[src/rtl/sra_unit.sv]
// ---------------------------------------------------------------------------
// sra_unit -- registered arithmetic-right-shift unit for the 16-bit datapath.
//
// Shifts operand A right by Shamt positions, filling vacated MSBs with A's
// sign bit. The shift uses a log2 barrel shifter with stages of 1, 2, 4, 8, ...
// positions, each stage selected by one Shamt bit. The result and status
// flags are registered, so they appear one cycle after in_valid is sampled.
// There is no back-pressure, so a new operation can be accepted every cycle.
//
// Optional feature macro: SRA_STICKY_EN
//   defined   : sticky = OR of every bit shifted out, registered with the flags
//   undefined : sticky is tied to 0 and no sticky logic is built
//
// Ports
//   clk        in   1        clock, rising edge
//   rst        in   1        synchronous active-high reset
//   in_valid   in   1        A/Shamt valid this cycle
//   A          in   WIDTH    operand (two's complement)
//   Shamt      in   SHAMT_W  shift amount 0..WIDTH-1
//   out_valid  out  1        result/flags valid
//   ShiftedRA  out  WIDTH    A >>> Shamt
//   carry      out  1        last bit shifted out (0 when Shamt = 0)
//   zero       out  1        ShiftedRA == 0
//   neg        out  1        ShiftedRA[WIDTH-1]
//   sticky     out  1        OR of all bits shifted out
// ---------------------------------------------------------------------------
module sra_unit #(
    parameter int WIDTH   = 16,
    parameter int SHAMT_W = 4    // must equal $clog2(WIDTH)
) (
    input  logic               clk,
    input  logic               rst,
    input  logic               in_valid,
    input  logic [WIDTH-1:0]   A,
    input  logic [SHAMT_W-1:0] Shamt,
    output logic               out_valid,
    output logic [WIDTH-1:0]   ShiftedRA,
    output logic               carry,
    output logic               zero,
    output logic               neg,
    output logic               sticky
);

    // Stage s holds the operand after the first s shift stages.
    logic [SHAMT_W:0][WIDTH-1:0] stage;
    // Last bit shifted out so far. Stages are applied in ascending order,
    // so the bit dropped by the last active stage is A[Shamt-1].
    logic [SHAMT_W:0]            stage_carry;
`ifdef SRA_STICKY_EN
    logic [SHAMT_W:0]            stage_sticky;
`endif

    assign stage[0]       = A;
    assign stage_carry[0] = 1'b0;
`ifdef SRA_STICKY_EN
    assign stage_sticky[0] = 1'b0;
`endif

    for (genvar s = 0; s < SHAMT_W; s++) begin : g_stage
        localparam int K = 1 << s;

        assign stage[s+1] = Shamt[s] ? {{K{A[WIDTH-1]}}, stage[s][WIDTH-1:K]}
                                     : stage[s];
        assign stage_carry[s+1] = Shamt[s] ? stage[s][K-1] : stage_carry[s];
`ifdef SRA_STICKY_EN
        assign stage_sticky[s+1] = Shamt[s] ? (stage_sticky[s] | (|stage[s][K-1:0]))
                                            : stage_sticky[s];
`endif
    end

    // Next-state values of the registered outputs.
    logic [WIDTH-1:0] result_d;
    logic             carry_d;
    logic             zero_d;
    logic             neg_d;

    assign result_d = stage[SHAMT_W];
    assign carry_d  = stage_carry[SHAMT_W];
    assign zero_d   = (result_d == '0);   // flags come from the shifted result
    assign neg_d    = result_d[WIDTH-1];

    logic             out_valid_q;
    logic [WIDTH-1:0] result_q;
    logic             carry_q;
    logic             zero_q;
    logic             neg_q;

    // NOTE: state registers use non-blocking assignments so every register
    // samples its pre-edge inputs; blocking here would create order races.
    always_ff @(posedge clk) begin
        if (rst) begin
            out_valid_q <= 1'b0;
            result_q    <= '0;
            carry_q     <= 1'b0;
            zero_q      <= 1'b0;
            neg_q       <= 1'b0;
        end else begin
            out_valid_q <= in_valid;
            // Result and flags hold their last values while idle.
            if (in_valid) begin
                result_q <= result_d;
                carry_q  <= carry_d;
                zero_q   <= zero_d;
                neg_q    <= neg_d;
            end
        end
    end

`ifdef SRA_STICKY_EN
    logic sticky_q;

    always_ff @(posedge clk) begin
        if (rst) begin
            sticky_q <= 1'b0;
        end else if (in_valid) begin
            sticky_q <= stage_sticky[SHAMT_W];
        end
    end

    assign sticky = sticky_q;
`else
    assign sticky = 1'b0;
`endif

    assign out_valid = out_valid_q;
    assign ShiftedRA = result_q;
    assign carry     = carry_q;
    assign zero      = zero_q;
    assign neg       = neg_q;

endmodule

[config.mk]
export PLATFORM = asap7
export DESIGN_NAME = sra_unit
export DESIGN_NICKNAME = d
export VERILOG_FILES = /design/src/rtl/sra_unit.sv
export SDC_FILE = /design/constraint.sdc
export NUM_CORES = 1
export LEC_CHECK = 0
export BUFFER_PORTS_ARGS = -buffer_cell BUFx2_ASAP7_75t_R
export CORE_UTILIZATION = 50
export CORNER = TC
export CTS_CLUSTER_SIZE = 28
export DETAILED_ROUTE_END_ITERATION = 10
export GPL_TIMING_DRIVEN = 0
export PLACE_DENSITY = 0.88
export SLEW_MARGIN = 20
export SYNTH_ARGS = -nofsm -noshare
export SYNTH_HDL_FRONTEND = slang
export SYNTH_SLANG_ARGS = --single-unit
[constraint.sdc]
# times in ps, capacitances in fF
create_clock -name clk -period 220 [get_ports clk]
set_input_delay 0 -clock clk [delete_from_list [all_inputs] [get_ports clk]]
set_output_delay 0 -clock clk [all_outputs]
set_load 5 [all_outputs]
* After elaboration in Yosys (flattened, before gate mapping) *
Index checks and enable logic that the tools add are counted.

cells by class
  multiplexer cells = 8
  reductions and logical operators = 1

operators with widths
  kind              number
  $mux 15           4
  $logic_not 16->1  1
  $mux 1            4

storage, ports and cells
  bits in registers = 20
  output and inout port bits = 21
  input bits = 23
  logic and storage cells = 14

* Logic depth before layout (Yosys ltp) *
Gate-level depths: netlist of run 1.

  depth after elaboration = 5
  gate-level depth with buffers = 10
  mapped depth without buffers = 7

* Worst setup path after synthesis of run 1 *
Ideal clock, no wire load.

  kind = in2reg
  start point = input Shamt[1]
  end point = register zero_q (netlist: zero)
  slack = -22.9 ps
  arrival time = 222.6 ps
  library setup time = 20.3 ps
  required time = 199.7 ps
  stages on the path = 9
  buffers on the path = 2
  cells stage by stage = BUFx6f > BUFx12f > AND2x2 > AOI21x1 > AO21x1 > AO221x1 > AND5x1 > OA211x2 > AO32x2

on the way
  cells in the longest elaborated chain, start to end = 4

RTL lines
  element                 line  text
  start: declaration      35    input logic [SHAMT_W-1:0] Shamt,
  $mux 15 (3 in series)   62    assign stage[s+1] = Shamt[s] ? {{K{A[WIDTH-1]}}, stage[s][WIDTH-1:K]}
  $logic_not 16->1        79    assign zero_d = (result_d == '0);
  end signal: assignment  103   zero_q <= zero_d;
  end: declaration        85    logic zero_q;

No other way between the ends.
A chain may end at the register's enable or synchronous reset.

* Worst setup path after layout of run 1 *
  start point = input Shamt[0]
  end point = register zero_q (netlist: zero)

on the way
  cells in the longest elaborated chain, start to end = 5

RTL lines
  element                line
  $mux 15 (4 in series)  62
  $logic_not 16->1       79

No other way between the ends.

==> results of run 1 <==
critical path, stage by stage:
cell and delay [ps]:
BUFx2 17, INVx1 28, BUFx5 39, AO21x1 32, AO221x1 32, AND5x1 38
OA211x2 27, AO32x2 27
synth_stat cells, types with 4 or more instances:
library cell  instances  share of area [%]
DFFHQNx1             19                 22
OR3x1                 5                1.7
OR2x2                 5                1.7
NAND2x1              19                6.6
AO221x1               6                3.5
AND2x2               11                3.8
AOI21x1               4                1.9
INVx1                37                6.4
AO21x1               20                6.9
OA21x2               17                6.9
OA211x2              30                 14
BUFx2                 6                1.7
AOI211x1              7                4.9
layer usage:
| layer | track usage [%] | share of wire [%] | up-vias |
|---|---|---|---|
| M1 | - | - | 880 |
| M2 | 16.3 | 36 | 1130 |
| M3 | 16.2 | 49 | 130 |
| M4 | 2.41 | 11 | 19 |
| M5 | 2.95 | 3.6 | 0 |
| M6 | 0 | 0 | 0 |
| M7 | 0 | 0 | - |
layout make-up:
cell class                      instances  area share (%)
Multi-Input combinational cell        145            51.2
Sequential cell                        19            17.9
Timing Repair Buffer                   48            11.3
Buffer                                 18            7.54
Inverter                               40            5.80
Tap cell                               50            4.71
Clock buffer                            4            1.37
Tie cell                                1           0.141
how the worst max path moves through the flow:
| stage | startpoint | endpoint | slack (ps) |
|---|---|---|---|
| final | Shamt[0] | zero | 10 |
| after floorplan | Shamt[1] | zero | -10 |
| after global routing | Shamt[0] | zero | 4 |
| after detailed placement | Shamt[0] | zero | -42 |
| after CTS | Shamt[0] | zero | 12 |
| after global placement | Shamt[0] | zero | -42 |
cell families after synthesis:
| family | after synthesis |
|---|---|
| DFF | 19 |
| and+or+nand+nor | 52 |
| other | 1 |
| AOI/OAI and AO/OA | 93 |
| buffers and inverters | 58 |
report_power, final:
group	leakage [nW]	total (W)	switching [W]	internal, W
logic	20.2	0.000138	0.0000708	0.0000671
registers	4.31	0.000113	0.00000319	0.000110
clock network	0.512	0.0000645	0.0000314	0.0000331
flip-flops by register name (all words and copies together), names as in the netlist:
name / count
ShiftedRA: 15
neg: 1
carry: 1
zero: 1
out_valid: 1
stage by stage:
stage | hold slack [ps] | total power [W]
2_1_floorplan | 8.02 | 0.000226
3_3_place_gp | 30.5 | 0.000251
3_5_place_dp | 30.7 | 0.000252
4_1_cts | 8.56 | 0.000315
5_1_grt | 7.05 | 0.000324
6_report | 9.28 | 0.000315
==> key figures, run 1 <==
Status
  • Status: completed

Critical path
  • R2R Path End: neg
  • Critical Path RT: 254 ps
  • Worst r2r path cells: 3
  • Critical Path AT: 244 ps
  • RR Startpoint: neg
  • R2R setup slack: 95 ps
  • Crit path launch type: input pin
  • Setup crit end kind: register
  • Worst-path fanout max: 10
  • Crit path kind: in2reg

Timing
  • FMAX: 4760 MHz
  • Layout Skew: 0 ps
  • Setup slack after layout: 9.93 ps
  • Setup_tns: 0 ps
  • Final Hold Fails: 0
  • Slew HR: 77.0%
  • Fin crit share: 95.5%
  • Min Tclk post-route: 210 ps
  • Slew Viols, Final: 0
  • # setup viols final: 0
  • Worst Tran Pin Value: 73.7 ps
  • RSZ-0062 raised after global routing: false

Logic synthesis
  • Adder-cell share of the synthesized area: 0%
  • Largest family of logic cells by synthesized area: compound AO/OA/AOI/OAI gates
  • #FFs+latches synth: 19
  • Cell Area, Synth: 25.2 sq um
  • Mean Syn Cell Area: 0.113 sq um
  • Top FF cell, synth: DFFHQNx1
  • Mapped Cells: 223
  • Total number of yosys warnings: 1
  • XOR/XNOR share of the synthesized area: 0%
  • Simple-gate portion of the synthesized area: 18.8%
  • Async SR Flop Fraction: 0%
  • Post-Syn Nets: 246
  • Complex-gate fraction of the synthesized area: 43.8%
  • Synth cell types: 35
  • Sequential area share after synthesis: 22.0%

Hold path
  • Hold path depth: 5
  • Worst hold path class: in2reg
  • HP Start: rst
  • Hold EP: ShiftedRA[14]

Die
  • Chip width: 9.10 um
  • # rows: 25
  • Die footprint: 82.8 sq um
  • Initial Utilization: 53.2%
  • Die height: 9.10 um
  • I/O pin total: 44
  • Core region area: 47.4 sq um

Place
  • Routability congestion estimate from global placement: 0.487
  • Cell count after placement: 313
  • Port bufs: 40
  • Post-DP HPWL: 415 um
  • Dpl cell area: 29.9 sq um
  • Pre-CTS setup slack: -42.4 ps

Drt
  • Avg WL per Cell: 1.55 um
  • Total wire length after detailed routing: 503 um
  • DR WL M4: 57 um
  • WL M2: 182 um
  • Antenna-violating nets left: 0
  • Via/cell ratio: 6.64
  • Pre-antenna DRT Iters: 4
  • Initial DRC count: 49
  • DRC Markers: 0
  • M3 Wirelength: 244 um
  • Total number of vias: 2159

Global route
  • Pin count of the biggest net entering global routing: 12
  • Tot GR Track Use: 7.80%
  • First-pass GRT wire length: 816 um
  • Vias in the first global route: 1933
  • Grt ovf: 0

Cells and area
  • Most frequent cells in the layout: BUFx2 (57), INVx1 (37), OA211x2 (30)
  • Fin cells: 325
  • Share of layout cells above drive strength 1: 53.1%
  • Commonest non-fill, non-tap cell in the layout: BUFx2
  • Finished Cell Area: 30.9 sq um
  • Final Net Count: 299
  • Area delta synth->final: 22.7%
  • Combined area of the multi-input logic cells: 15.8 sq um
  • Final Core Density: 65.3%
  • Filler cells: 264
  • Inserted Diodes: 0
  • Sequential cell area: 5.54 sq um

Pwr
  • Peak supply drop: 2.09 mV
  • PD cells: 10200 nW/um^2
  • Leakage dissipation: 25.0 nW

Clock network
  • Clk slew on worst S/H paths: 32 ps
  • Total CTS buffers: 3
  • CTS Root Cell: BUFx2
  • Hold buffers post-CTS: 8
  • Post_cts resized: 0
  • CTS tree: done
  • H-tree levels: 1
  • CTS Buffer Depth: 2
  • Post-CTS Repair Setup Buffers: 0
  • Clk sinks: 19
  • Worst-Skew Late Latency: 46 ps

Job
  • Max Cap Violations: 0
Power figures use the tool's default switching activity.
==> run 2, diff against run 1 <==
- PLACE_DENSITY: 0.88 -> 0.84
==> run 2 against run 1 <==
Net effect: critical path depth did not move; worst setup slack got worse by 2.0 ps; sequential power is essentially flat; non-clock buffer count unchanged; critical endpoint unchanged; largest cell class unchanged.
==> key figures, run 2 (synthesized netlist as in run 1, its figures left out) <==
Status
  • Status: completed

Die
  • I/O pin total: 44
  • Die footprint: 82.8 sq um
  • Core region area: 47.4 sq um
  • Die height: 9.10 um
  • Initial Utilization: 53.2%
  • Chip width: 9.10 um
  • # rows: 25

Global route
  • Vias in the first global route: 2056
  • Grt ovf: 0
  • Pin count of the biggest net entering global routing: 12
  • Tot GR Track Use: 7.92%
  • First-pass GRT wire length: 842 um

Cells and area
  • Final Net Count: 299
  • Largest register FFs: 15
  • Fin cells: 325
  • Area delta synth->final: 22.7%
  • Inserted Diodes: 0
  • Share of layout cells above drive strength 1: 53.1%
  • Filler cells: 266
  • Most frequent cells in the layout: BUFx2 (57), INVx1 (37), OA211x2 (30)
  • Commonest non-fill, non-tap cell in the layout: BUFx2

Drt
  • DRC Markers: 0
  • Initial DRC count: 81
  • Total wire length after detailed routing: 501 um
  • Via/cell ratio: 6.54
  • Avg WL per Cell: 1.54 um
  • Total number of vias: 2127
  • Antenna-violating nets left: 0
  • Pre-antenna DRT Iters: 4

Timing
  • Min Tclk post-route: 212 ps
  • Slew HR: 77.3%
  • Setup_tns: 0 ps
  • RSZ-0062 raised after global routing: false
  • Fin crit share: 96.4%
  • Final Hold Fails: 0
  • Slew Viols, Final: 0
  • Layout Skew: 0 ps
  • FMAX: 4720 MHz
  • # setup viols final: 0
  • Worst Tran Pin Value: 72.7 ps

Critical path
  • Critical Path RT: 254 ps
  • Worst-path fanout max: 10
  • Critical Path AT: 246 ps
  • Setup crit end kind: register
  • Crit path kind: in2reg
  • Crit path launch type: input pin
  • Worst r2r path cells: 3
  • R2R setup slack: 97 ps

Clock network
  • Clk sinks: 19
  • Post-CTS Repair Setup Buffers: 0
  • Hold buffers post-CTS: 8
  • Total CTS buffers: 3
  • Post_cts resized: 0
  • CTS Buffer Depth: 2
  • CTS Root Cell: BUFx2
  • Worst-Skew Late Latency: 45 ps
  • H-tree levels: 1
  • CTS tree: done
  • Clk slew on worst S/H paths: 35 ps

Place
  • Post-DP HPWL: 418 um
  • Cell count after placement: 313
  • Port bufs: 40
  • Routability congestion estimate from global placement: 0.489

Pwr
  • Leakage dissipation: 25.0 nW
  • Peak supply drop: 2.40 mV
  • PD cells: 10200 nW/um^2
  • Total power draw: 0.000316 W

Job
  • Max Cap Violations: 0

Hold path
  • Worst hold path class: in2reg
  • Hold path depth: 5
run 2: cell counts in the layout (fill, tap and decap cells not counted):
No cell type changed its count.
run 2: metrics by stage:
stage | util (%) | setup slack, ps | cell area, sq um | hold slack (ps)
2_1_floorplan | - | -9.57 | 25.5 | 8.02
3_3_place_gp | 63.1 | -43.6 | 29.9 | 30.7
3_5_place_dp | 63.1 | -43.4 | 29.9 | 31.2
4_1_cts | 65.3 | 10.5 | 30.9 | 8.58
5_1_grt | 65.3 | 5.93 | 30.9 | 8.81
6_report | 65.3 | 7.96 | 30.9 | 7.64
run 2: layout make-up:
cell class,instances,area (sq um),share of cell area [%]
Multi-Input combinational cell,145,15.8,51.2
Sequential cell,19,5.54,17.9
Timing Repair Buffer,48,3.50,11.3
Buffer,18,2.33,7.54
Inverter,40,1.79,5.80
Tap cell,50,1.46,4.71
Clock buffer,4,0.423,1.37
Tie cell,1,0.0437,0.141
run 2: metal layers:
layer	vias up	track usage [%]	routed length (um)
M6	0	0	0
M3	130	16.2	238
M1	880	-	-
M4	25	2.72	56
M2	1092	16.8	185
M7	-	0	0
M5	0	2.63	20
run 2: worst max-delay path, cell delays in order:
cell and delay [ps]:
BUFx2 17, INVx1 29, BUFx5 39, OA211x2 28
AO21x1 25, AO221x1 41, AND4x2 36, AO32x2 28
run 2: path summary, 6_finish.rpt:
check,start,end
setup / recovery,Shamt[0],zero
hold / removal,rst,ShiftedRA[13]
setup reg to reg,neg,neg
hold reg to reg,ShiftedRA[2],ShiftedRA[2]
run 2: power breakdown:
| group | switching [W] | internal (W) |
|---|---|---|
| combinational | 0.0000708 | 0.0000670 |
| sequential | 0.00000314 | 0.000110 |
| clock | 0.0000325 | 0.0000331 |
| total | 0.000106 | 0.000210 |
==> run 3, diff against run 2 <==
- CORE_ASPECT_RATIO: default -> 2
==> run 3 against run 2 <==
Net effect: core utilization shrank 0.32 points; combinational power is essentially flat; power shrank 5.3%; final cell count grew 6.5%; worst setup slack lost 1.1 ps; sequential share of layout area shrank 0.25 points; via count shrank 0.28%; first-iteration DRC count shrank 37%; critical path depth is the same; critical path type unchanged; largest cell class unchanged.
==> key figures, run 3 (synthesized netlist as in run 1, its figures left out) <==
Global route
  • First-pass GRT wire length: 877 um
  • Tot GR Track Use: 7.73%
  • Vias in the first global route: 2131
  • Pin count of the biggest net entering global routing: 11
  • Grt ovf: 0

Clock network
  • Post_cts resized: 0
  • Clk sinks: 19
  • Worst-Skew Late Latency: 46 ps
  • Total CTS buffers: 3
  • CTS tree: done
  • Clk slew on worst S/H paths: 30 ps
  • CTS Buffer Depth: 2
  • Hold buffers post-CTS: 7
  • CTS Root Cell: BUFx2
  • Post-CTS Repair Setup Buffers: 0
  • H-tree levels: 1

Timing
  • Slew Viols, Final: 0
  • Min Tclk post-route: 213 ps
  • RSZ-0062 raised after global routing: false
  • # setup viols final: 0
  • Hold WS: 11.5 ps
  • Fin crit share: 96.9%
  • Layout Skew: 0 ps
  • Slew HR: 76.1%
  • Worst Tran Pin Value: 76.5 ps
  • Final Hold Fails: 0
  • Setup slack after layout: 6.85 ps
  • FMAX: 4690 MHz

Job
  • Max Cap Violations: 0

Die
  • Die footprint: 84.5 sq um
  • I/O pin total: 44
  • Initial Utilization: 52.2%
  • Core region area: 48.3 sq um
  • Die height: 12.0 um
  • Chip width: 7.02 um
  • # rows: 36

Cells and area
  • Share of layout cells above drive strength 1: 52.9%
  • Combined area of the multi-input logic cells: 15.8 sq um
  • Most frequent cells in the layout: BUFx2 (57), INVx1 (37), OA211x2 (30)
  • Commonest non-fill, non-tap cell in the layout: BUFx2
  • Inserted Diodes: 0
  • Filler cells: 294
  • Final Core Density: 64.9%
  • Area delta synth->final: 24.5%
  • Sequential cell area: 5.54 sq um
  • Largest register FFs: 15
  • Final Net Count: 298

Drt
  • Via/cell ratio: 6.13
  • Avg WL per Cell: 1.55 um
  • Antenna-violating nets left: 0
  • Total wire length after detailed routing: 536 um
  • M3 Wirelength: 327 um
  • DR WL M4: 34 um
  • DRC Markers: 0
  • Pre-antenna DRT Iters: 4
  • Initial DRC count: 51
  • Total number of vias: 2121
  • WL M2: 147 um

Critical path
  • Buf/Inv on CP: 3
  • Critical path's slowest cell: AO221x1
  • Crit path launch type: input pin
  • Worst-path fanout max: 10
  • Top delay family on crit path: compound AO/OA/AOI/OAI gates
  • Slowest stage delay, CP: 40 ps
  • Critical Path AT: 247 ps
  • Setup crit end kind: register
  • Critical Path RT: 254 ps
  • Crit path kind: in2reg
  • Cell Chain, Critical Path: BUFx2 -> INVx1 -> BUFx5 -> OA211x2 -> AO21x1 -> AO221x1 -> AND4x2 -> AO32x2

Place
  • Port bufs: 40
  • Routability congestion estimate from global placement: 0.528
  • Post-DP HPWL: 456 um
  • Pre-CTS setup slack: -45.3 ps

Status
  • Status: completed

Pwr
  • Total power draw: 0.000299 W
  • Leakage dissipation: 24.7 nW
  • PD cells: 9540 nW/um^2
  • Peak supply drop: 6.20 mV

Hold path
  • Worst hold path class: in2reg
run 3: changes by cell type in the layout (fill, tap and decap cells not counted):
cell,before,now
BUFx10,1,0
run 3: layer usage:
layer | part of all wire, % | vias up | global-route usage, %
M3 | 61 | 98 | 19.9
M5 | 4.9 | 0 | 3.03
M2 | 27 | 1116 | 11.7
M7 | 0 | - | 0
M4 | 6.3 | 29 | 1.87
M1 | - | 878 | -
M6 | 0 | 0 | 0
run 3: path summary, 6_finish.rpt:
path            startpoint             to  slack (ps)  cells after the start
max               Shamt[0]           zero           7                      8
min               in_valid      out_valid          12                      4
max reg2reg            neg            neg          96                      3
min reg2reg  ShiftedRA[12]  ShiftedRA[12]          59                      1
run 3: worst register-to-register path, stage by stage, from the launching register on:
cell and delay [ps]:
DFFHQNx1 53, INVx1 16, OA21x2 25, OA21x2 22
run 3: area by class of cell:
class,instances,share of cell area [%]
tie,1,0.139
sequential,19,17.7
tap,72,6.69
clock buffer,4,0.930
multi-input combinational,145,50.5
timing repair buffer,47,10.9
inverter,40,5.72
buffer,18,7.44
run 3: per-stage QoR:
step,instance area [sq um],std cells,TNS [ps]
detailed placement,30.6,335,-183
CTS,31.4,346,0
global route,31.4,346,0
finish,31.4,346,0
global placement,30.6,335,-175
floorplan,25.5,223,-10.8
run 3: power breakdown:
group,internal [W],switching [W],total [W],leakage (nW)
sequential,0.000110,0.00000327,0.000113,4.31
clock,0.0000186,0.0000294,0.0000480,0.273
combinational,0.0000668,0.0000715,0.000138,20.1
